**src/rtl/serial_crc_accum_pkg.sv**
```systemverilog
// Shared definitions for the bit-serial CRC accumulator.
// Holds the FSM state encoding and the default CRC-8 configuration.
package serial_crc_accum_pkg;

    localparam int unsigned DEF_WIDTH     = 8;
    localparam int unsigned DEF_FRAME_LEN = 16;
    localparam logic [7:0]  DEF_POLY      = 8'h07;
    localparam logic [7:0]  DEF_INIT      = 8'h00;

    typedef enum logic [1:0] {
        ST_IDLE  = 2'd0,
        ST_SHIFT = 2'd1,
        ST_DONE  = 2'd2
    } state_t;

    // Width of a counter able to hold the values 0..n inclusive.
    function automatic int unsigned cnt_width(input int unsigned n);
        return $clog2(n + 1);
    endfunction

endpackage

```
**src/rtl/serial_crc_accum_if.sv**
```systemverilog
// Serial bit stream in, CRC result out.
//   start_in      frame start request
//   bit_in        serial data bit, MSB-first
//   bit_valid_in  bit_in valid this cycle
//   bit_ready_out accumulator accepts a bit this cycle
//   busy_out      frame in progress
//   crc_out       current/final CRC register value
//   crc_valid_out one-cycle pulse marking the final frame CRC
interface serial_crc_accum_if #(
    parameter int unsigned WIDTH = 8
) ();
    logic             start_in;
    logic             bit_in;
    logic             bit_valid_in;
    logic             bit_ready_out;
    logic             busy_out;
    logic [WIDTH-1:0] crc_out;
    logic             crc_valid_out;

    // Stream source / result consumer side.
    modport master (
        output start_in, bit_in, bit_valid_in,
        input  bit_ready_out, busy_out, crc_out, crc_valid_out
    );

    // Accumulator side.
    modport slave (
        input  start_in, bit_in, bit_valid_in,
        output bit_ready_out, busy_out, crc_out, crc_valid_out
    );
endinterface

```
**src/rtl/serial_crc_accum_crc_lfsr_step.sv**
```systemverilog
// One combinational LFSR step of a Galois-form CRC: folds one data bit
// into the CRC register. Feedback taps are built from XOR cells.
//   crc_in     : current CRC register
//   bit_in     : incoming data bit
//   crc_next_c : CRC after absorbing bit_in (combinational)
module serial_crc_accum_crc_lfsr_step #(
    parameter int unsigned      WIDTH = 8,
    parameter logic [WIDTH-1:0] POLY  = 8'h07
) (
    input  logic [WIDTH-1:0] crc_in,
    input  logic             bit_in,
    output logic [WIDTH-1:0] crc_next_c
);
    logic             fb;
    logic [WIDTH-1:0] shifted;

    assign shifted = {crc_in[WIDTH-2:0], 1'b0};

    xor2_cell u_fb (
        .a (crc_in[WIDTH-1]),
        .b (bit_in),
        .y (fb)
    );

    // Only positions with a set polynomial bit get a feedback XOR cell.
    for (genvar i = 0; i < WIDTH; i++) begin : g_tap
        if (POLY[i]) begin : g_xor
            xor2_cell u_tap (
                .a (shifted[i]),
                .b (fb),
                .y (crc_next_c[i])
            );
        end else begin : g_pass
            assign crc_next_c[i] = shifted[i];
        end
    end
endmodule

```
**src/rtl/xor2_cell.sv**
```systemverilog
// Two-input XOR library cell.
//   a, b : inputs
//   y    : a ^ b
module xor2_cell (
    input  logic a,
    input  logic b,
    output logic y
);
    assign y = a ^ b;
endmodule

```
**src/rtl/serial_crc_accum.sv**
```systemverilog
// Bit-serial CRC accumulator. Accepts FRAME_LEN bits per frame through a
// valid/ready handshake, then pulses crc_valid_out for one cycle with the
// final CRC on crc_out.
//   clk_in : clock, rising edge
//   rst_in : synchronous active-high reset
//   bus    : stream/result interface (slave side)
module serial_crc_accum
    import serial_crc_accum_pkg::*;
#(
    parameter int unsigned      WIDTH     = DEF_WIDTH,
    parameter logic [WIDTH-1:0] POLY      = DEF_POLY,
    parameter logic [WIDTH-1:0] INIT      = DEF_INIT,
    parameter int unsigned      FRAME_LEN = DEF_FRAME_LEN
) (
    input  logic              clk_in,
    input  logic              rst_in,
    serial_crc_accum_if.slave bus
);
    localparam int unsigned        CNT_W    = cnt_width(FRAME_LEN);
    localparam logic [CNT_W-1:0]   CNT_LAST = CNT_W'(FRAME_LEN - 1);

    state_t           state_q, state_d;
    logic [WIDTH-1:0] crc_q, crc_d;
    logic [CNT_W-1:0] cnt_q, cnt_d;
    logic             ready_q, busy_q, valid_q;
    logic [WIDTH-1:0] crc_next_c;
    logic             accept_c;

    serial_crc_accum_crc_lfsr_step #(
        .WIDTH (WIDTH),
        .POLY  (POLY)
    ) u_step (
        .crc_in     (crc_q),
        .bit_in     (bus.bit_in),
        .crc_next_c (crc_next_c)
    );

    // ready_q is high exactly while in SHIFT.
    assign accept_c = ready_q && bus.bit_valid_in;

    // Next-state, CRC and counter logic.
    always_comb begin
        state_d = state_q;
        crc_d   = crc_q;
        cnt_d   = cnt_q;
        case (state_q)
            ST_IDLE: begin
                if (bus.start_in) begin
                    crc_d   = INIT;
                    cnt_d   = '0;
                    state_d = ST_SHIFT;
                end
            end
            ST_SHIFT: begin
                if (accept_c) begin
                    crc_d = crc_next_c;
                    cnt_d = cnt_q + CNT_W'(1);
                    if (cnt_q == CNT_LAST) begin
                        state_d = ST_DONE;
                    end
                end
            end
            ST_DONE: begin
                state_d = ST_IDLE;
            end
            default: begin
                state_d = ST_IDLE;
            end
        endcase
    end

    // State and registered outputs; flags are decoded from the next state.
    always_ff @(posedge clk_in) begin
        if (rst_in) begin
            state_q <= ST_IDLE;
            crc_q   <= INIT;
            cnt_q   <= '0;
            ready_q <= 1'b0;
            busy_q  <= 1'b0;
            valid_q <= 1'b0;
        end else begin
            state_q <= state_d;
            crc_q   <= crc_d;
            cnt_q   <= cnt_d;
            ready_q <= (state_d == ST_SHIFT);
            busy_q  <= (state_d != ST_IDLE);
            valid_q <= (state_d == ST_DONE);
        end
    end

    assign bus.bit_ready_out = ready_q;
    assign bus.busy_out      = busy_q;
    assign bus.crc_out       = crc_q;
    assign bus.crc_valid_out = valid_q;
endmodule

```
**src/flat_wrapper.sv**
```systemverilog
// flat-port wrapper written by rule: the top's interface ports become plain ports
module serial_crc_accum_flat import serial_crc_accum_pkg::*;
#(
    parameter int unsigned      WIDTH     = DEF_WIDTH,
    parameter logic [WIDTH-1:0] POLY      = DEF_POLY,
    parameter logic [WIDTH-1:0] INIT      = DEF_INIT,
    parameter int unsigned      FRAME_LEN = DEF_FRAME_LEN
)
  (clk_in, rst_in, bus_start_in, bus_bit_in, bus_bit_valid_in, bus_bit_ready_out, bus_busy_out, bus_crc_out, bus_crc_valid_out);
  serial_crc_accum_if #(.WIDTH(WIDTH)) bus_i ();
  input  logic clk_in;
  input  logic rst_in;
  input wire logic [$bits(bus_i.start_in)-1:0] bus_start_in;
  input wire logic [$bits(bus_i.bit_in)-1:0] bus_bit_in;
  input wire logic [$bits(bus_i.bit_valid_in)-1:0] bus_bit_valid_in;
  output wire logic [$bits(bus_i.bit_ready_out)-1:0] bus_bit_ready_out;
  output wire logic [$bits(bus_i.busy_out)-1:0] bus_busy_out;
  output wire logic [$bits(bus_i.crc_out)-1:0] bus_crc_out;
  output wire logic [$bits(bus_i.crc_valid_out)-1:0] bus_crc_valid_out;
  assign bus_i.start_in = bus_start_in;
  assign bus_i.bit_in = bus_bit_in;
  assign bus_i.bit_valid_in = bus_bit_valid_in;
  assign bus_bit_ready_out = bus_i.bit_ready_out;
  assign bus_busy_out = bus_i.busy_out;
  assign bus_crc_out = bus_i.crc_out;
  assign bus_crc_valid_out = bus_i.crc_valid_out;
  serial_crc_accum #(.WIDTH(WIDTH), .POLY(POLY), .INIT(INIT), .FRAME_LEN(FRAME_LEN)) u_core (.clk_in(clk_in), .rst_in(rst_in), .bus(bus_i));
endmodule
```
**config.mk**
```make
export PLATFORM = asap7
export DESIGN_NAME = serial_crc_accum_flat
export DESIGN_NICKNAME = d
export VERILOG_FILES = /design/src/rtl/serial_crc_accum_pkg.sv /design/src/rtl/serial_crc_accum_if.sv /design/src/rtl/serial_crc_accum_crc_lfsr_step.sv /design/src/rtl/xor2_cell.sv /design/src/rtl/serial_crc_accum.sv /design/src/flat_wrapper.sv
export SDC_FILE = /design/constraint.sdc
export NUM_CORES = 1
export LEC_CHECK = 0
export ABC_CLOCK_PERIOD_IN_PS = 580
export BUFFER_PORTS_ARGS = -buffer_cell BUFx2_ASAP7_75t_R
export CORE_ASPECT_RATIO = 1.1
export CORE_MARGIN = 1
export CORE_UTILIZATION = 58
export CORNER = WC
export CTS_BUF_LIST = BUFx8_ASAP7_75t_R
export CTS_CLUSTER_SIZE = 25
export DETAILED_ROUTE_END_ITERATION = 10
export HOLD_SLACK_MARGIN = 12.0
export PLACE_DENSITY = 0.82
export SKIP_CTS_REPAIR_TIMING = 1
export SKIP_LAST_GASP = 1
export SLEW_MARGIN = 40
export SYNTH_ARGS = -nofsm -noshare
export SYNTH_HDL_FRONTEND = slang
export SYNTH_SLANG_ARGS = --single-unit
export TNS_END_PERCENT = 100
```
**constraint.sdc**
```tcl
# times in ps, capacitances in fF
create_clock -name clk_in -period 580 [get_ports clk_in]
set_input_delay 29 -clock clk_in [delete_from_list [all_inputs] [get_ports clk_in]]
set_output_delay 29 -clock clk_in [all_outputs]
set_load 1 [all_outputs]
```
==> impl_results.md, run 1 <==
* CP Class: reg -> reg
* Cell area after synthesis at roughly 12 sq um
* R2R Path Start: u_core.bus.bit_ready_out
* Minimum clock period at 380 ps
* Status: complete, no violations
* Area taken by multi-input logic gates at 5.79 sq um
* Skew-Pair Late Insertion Delay at a little over 60 ps
* Hold_sp: bus_start_in
* Dpl hpwl at roughly 140 um
* Flops & latches, synth at 16
* Crit path max fanout at 13
* Worst setup SP type: flop
* Final setup vio count at 0
* Netlist cell types at 25
* Main synth FF type: DFFHQNx1
* Ys async rst share at 0
* H-tree Lvls at 1
* Fin. Hold Viols at 0
* N_diodes at 0
* Tot Pwr at 0.0000599 W
* Die X at approximately 6.4 um
* RSZ-0062 raised after global routing: false
* Die Height at 6.83 um
* Fill count at roughly 110
* TritonCTS buffer count at 3
* Period Utilization, post-route at 0.655
* Initial Utilization at 0.621
* Reg area at 4.67 sq um
* Non-Filler Instances at ~140
* Max Fclk at ~2600 MHz
* Cells after DPL at approximately 140
* Cell Pwr Density at around 4200 mW/mm^2
* Core Footprint at approximately 20 sq um
* Full die area at between 40 and 50 sq um
* Post-DRT Antenna Nets at 0
* Worst setup path start: u_core.bus.bit_ready_out
* Sequential cell area fraction in the yosys report at 0.379
* Mapped Nets at between 100 and 150
* Largest net degree at the start of global routing at 18
* WL final at 176 um
* Crit path DAT at between 400 and 500 ps
* Clock buffer depth at 2
* GRT Util Overall at 0.0556
* Wire length per cell at roughly 1.2 um
* Max-slew headroom at 0.433
* DR iter-0 viols at 8
* Via count at 800
* Hold crit path type: in -> reg
* Max Clock Skew at ~1.9 ps
* IR drop worst, VDD at 1670 uV
* P&R area growth vs syn at 14.8%
* Max-slew violations at 0
* Actual slew at the worst max-slew pin at about 180 ps
* Top-count cell post-synth: INVx1
* Global-route wire length before repair at 308 um
* Synthesized instance count at a little under 100
* Syn_area_per_cell at approximately 0.13 sq um
* Share of cells above drive strength 1 at 0.374
* Total grt overflow at 0
* Crit path required time at 618 ps
* WHS at about 23 ps
* Commonest cells post-synth: INVx1, DFFHQNx1, AOI21x1, AO21x1
* Sinks on Clock Net at 16
* CP Capture Type: flop
* Leading area contributor after synthesis: DFFHQNx1
* Static Leak at approximately 180 nW
* R2R cell count at 4
* WHS Path Cells at 2
* Final core occ at 0.713
* GPL Wtd Cong at approximately 0.47
* DRC at 0
* Setup TNS at 0 ps
* Clock root buffer: BUFx8
* Top-area cell type share of the netlist area at 0.379
* Via/cell ratio at 5.67
* # rows at 17
* TritonRoute pass-1 iters at 2
* Top cells by area, synth: DFFHQNx1, AOI21x1, INVx1
* Final Net Count at 113
* TritonCTS clock tree: done
* Yosys Warn Count at 1
* Vias in the first global route at 768
* Port Buffer Count at 15
* IO Count at 16
* Max Cap Viol at 0
* Clk slew on worst S/H paths at about 20 ps
-- cells in the final DEF, fill, tap and decap left out, types with 2 or more instances in the layout --
master	n
BUFx8	4
OR2x2	6
AO21x1	7
BUFx2	15
OR4x1	2
AOI211x1	2
AND2x2	2
OAI21x1	2
OA211x2	5
NOR2x1	3
AOI21x1	8
INVx1	17
XNOR2x2	3
OA21x2	2
OR3x1	6
DFFHQNx1	16
-- report_power, final --
group          leakage, nW  internal (W)  switching [W]
registers             41.5     0.0000265    0.000000862
logic                  124    0.00000291     0.00000291
clock network         13.2     0.0000182     0.00000833
total                  179     0.0000476      0.0000121
-- cells by family (layout without fill, tap and decap cells) --
kind of cell | count (synthesis) | count (layout) | synth area share
flip-flops | 16 | 16 | 0.379
buffers and inverters | 27 | 37 | 0.150
XOR/XNOR | 3 | 3 | 0.0391
AO/OA/AOI/OAI | 28 | 28 | 0.257
AND/OR/NAND/NOR | 23 | 23 | 0.174
-- worst paths after layout --
check	endpoint	slack (ps)
worst max-delay path	u_core.cnt_q[3]	200
worst min-delay path	u_core.bus.busy_out	23
worst max register to register	u_core.cnt_q[3]	200
worst min register to register	u_core.bus.crc_out[1]	100
-- area by class of cell --
type / instances / area share
Sequential cell: 16 / 0.330
Clock buffer: 4 / 0.0495
Inverter: 18 / 0.0630
Multi-Input combinational cell: 54 / 0.410
Tap cell: 34 / 0.0702
Timing Repair Buffer: 15 / 0.0774
-- metrics by stage --
step                worst slack [ps]  area (sq um)
floorplan                        269          12.3
global placement                 205          13.4
detailed placement               201          13.4
CTS                              200          14.1
global route                     187          14.1
finish                           200          14.1
-- flip-flops by register name (all words and copies together) (netlist names) --
register	flops
u_core.bus.busy_out	1
u_core.bus.crc_out	8
u_core.bus.bit_ready_out	1
u_core.state_q	1
u_core.cnt_q	5
-- layer usage --
metal / up-vias / part of all wire / wire, um / global-route usage
M7: - / 0 / 0 / 0
M6: 0 / 0 / 0 / 0
M5: 0 / 0.051 / 9 / 0.0293
M4: 9 / 0.063 / 11 / 0.0133
M3: 41 / 0.48 / 84 / 0.108
M2: 415 / 0.40 / 70 / 0.122
M1: 335 / - / - / -
-- critical path, cell delays in order, from the launching register on --
cell	delay, ps
DFFHQNx1	139
AND2x2	62
AO21x2	61
OA211x2	68
AOI211x1	24
Note: power is estimated with default switching activity, not from simulation.
==> inputs of run 2 (changes only) <==
Settings changed: ABC_CLOCK_PERIOD_IN_PS 580 to 350, CORE_UTILIZATION 58 to 57, PLACE_DENSITY 0.82 to 0.81.
Clock period 580 ps to 350 ps, I/O delays scaled along.
==> run 2 against run 1 <==
Setup slack lost 160 ps. Critical path depth grew 1. Die area grew 1.2%. Global-route usage is essentially flat. Combinational power grew 92%. Core utilization grew 0.065 points. Fmax grew 21%. Sequential power grew 62%. Non-clock buffer count grew 4. Worst hold slack lost 7.4 ps. Clock power grew 36%. Clock skew shrank 0.34 ps. Critical endpoint is now u_core.cnt_q[4]. Highest routed layer unchanged.
==> impl_results.md, run 2 (synthesis gave the netlist of run 1 again) <==
* IO Count at 16
* GRT Util Overall at 0.0555
* Post-DRT Antenna Nets at 0
* Vias in the first global route at 777
* Max-slew headroom at 0.603
* FF-to-FF setup slack at roughly 36 ps
* TritonCTS buffer count at 3
* Comb power frac at 0.123
* Die X at roughly 6.4 um
* Global-route wire length before repair at roughly 320 um
* Max Clock Skew at 1.52 ps
* Minimum clock period at 314 ps
* Port Buffer Count at 15
* Static Leak at 182 nW
* Max Cap Viol at 0
* GPL Wtd Cong at around 0.46
* Final Net Count at 117
* Most common cell after layout, fill and taps aside: BUFx2
* CP Class: reg -> reg
* Clk pwr share at 0.394
* Total grt overflow at 0
* R2R Path Start: u_core.bus.bit_ready_out
* Max-slew violations at 0
* Period Utilization, post-route at 0.898
* TritonRoute pass-1 iters at 3
* P&R area growth vs syn at 16.3%
* Final core occ at 0.713
* Fin. Hold Viols at 0
* Buf+Inv Stages, Crit Path at 2
* DR iter-0 viols at 29
* Via/cell ratio at roughly 5.5
* Tot Pwr at about 0.000092 W
* Sw frac at 0.216
* WL final at about 180 um
* Max FFs per register at 8
* Dpl hpwl at 140 um
* Full die area at about 44 sq um
* RSZ-0062 raised after global routing: false
* Crit-path leading delay family: compound AO/OA/AOI/OAI gates
* Die Height at 6.87 um
* Clock buffer depth at 2
* Slowest cell on crit path: DFFHQNx1
* Final setup vio count at 0
* CP Capture Type: flop
* Crit path DAT at 353 ps
* Worst reg2reg path endpoint: u_core.cnt_q[4]
* Worst setup SP type: flop
* Cell-internal power at just over 0.00007 W
* Skew-Pair Late Insertion Delay at approximately 60 ps
* Crit path required time at about 390 ps
* IR drop worst, VDD at 2610 uV
* Core Footprint at around 20 sq um
* Status: complete, no violations
* N_diodes at 0
* Via count at between 700 and 800
* Hold EP: u_core.bus.crc_out[4]
* Cell Pwr Density at 6430 mW/mm^2
* Clk slew on worst S/H paths at 19 ps
* # rows at 17
* Sequential power share at 0.483
* Clock root buffer: BUFx8
* Fill count at 126
* Hold crit path type: in -> reg
* Slowest stage delay, CP at approximately 84 ps
* Actual slew at the worst max-slew pin at between 100 and 150 ps
* H-tree Lvls at 1
* DRC at 0
* Hold_sp: rst_in
* WHS Path Cells at 2
* Crit path max fanout at 13
* Setup TNS at 0 ps
* Wire length per cell at approximately 1.3 um
* Share of cells above drive strength 1 at 0.391
* R2R cell count at 5
* Max Fclk at ~3200 MHz
* Initial Utilization at 0.613
* Sinks on Clock Net at 16
* Commonest non-fill, non-tap cells in the layout: BUFx2, INVx1, DFFHQNx1, AOI21x1, AO21x1
* Largest net degree at the start of global routing at 18
* TritonCTS clock tree: done
* WHS at approximately 16 ps
* Sw power at between 0.000015 and 0.00002 W
* CP cell instances: BUFx6f > INVx8 > AO21x2 > OA211x2 > OAI22x1
-- run 2: cell types whose count changed in the layout (fill, tap and decap cells not counted), sizes merged --
cell	change
BUF	+3
-- run 2: worst reg2reg max path: stages, from the launching register on --
cell	delay [ps]
DFFHQNx1	84
BUFx6f	42
INVx8	14
AO21x2	59
OA211x2	72
OAI22x1	22
-- run 2: routing by layer --
metal | GRT usage | vias up | wire length, um
M7 | 0 | - | 0
M6 | 0 | 0 | 0
M5 | 0.0366 | 0 | 11
M4 | 0.0170 | 13 | 9
M3 | 0.106 | 39 | 94
M2 | 0.113 | 405 | 69
M1 | - | 342 | -
-- run 2: stage by stage --
| stage | instances | worst slack [ps] | instance area [sq um] |
|---|---|---|---|
| 6_report | 144 | 35.6 | 14.3 |
| 5_1_grt | 144 | 26.2 | 14.3 |
| 4_1_cts | 143 | 38.3 | 14.2 |
| 3_5_place_dp | 140 | 37.1 | 13.7 |
| 3_3_place_gp | 140 | 40.5 | 13.7 |
| 2_1_floorplan | 97 | 39.2 | 12.3 |
-- run 2: power by group through the flow --
stage | Clock [W] | Sequential (W) | Combinational, W
floorplan | 0 | 0.0000460 | 0.0000103
global placement | 0 | 0.0000458 | 0.0000111
CTS | 0.0000361 | 0.0000445 | 0.0000113
detailed placement | 0 | 0.0000458 | 0.0000112
global route | 0.0000373 | 0.0000445 | 0.0000119
finish | 0.0000362 | 0.0000445 | 0.0000114
-- run 2: worst max path at each step --
| stage | end | slack [ps] | start | depth (start not counted) |
|---|---|---|---|---|
| CTS | u_core.cnt_q[4] | 38 | u_core.bus.bit_ready_out | 5 |
| detailed placement | u_core.cnt_q[4] | 37 | u_core.bus.bit_ready_out | 5 |
| global route | u_core.cnt_q[4] | 26 | u_core.bus.bit_ready_out | 5 |
| floorplan | u_core.cnt_q[2] | 39 | u_core.bus.bit_ready_out | 6 |
| global placement | u_core.cnt_q[4] | 40 | u_core.bus.bit_ready_out | 5 |
| finish | u_core.cnt_q[4] | 36 | u_core.bus.bit_ready_out | 5 |
-- run 2: layout make-up --
| type | instances | area, sq um | share of cell area |
|---|---|---|---|
| inverters | 18 | 0.889 | 0.0621 |
| well taps | 34 | 0.991 | 0.0692 |
| clock buffers | 3 | 0.525 | 0.0367 |
| flip-flops and latches | 16 | 4.67 | 0.326 |
| repair buffers | 19 | 1.46 | 0.102 |
| multi-input cells | 54 | 5.79 | 0.404 |
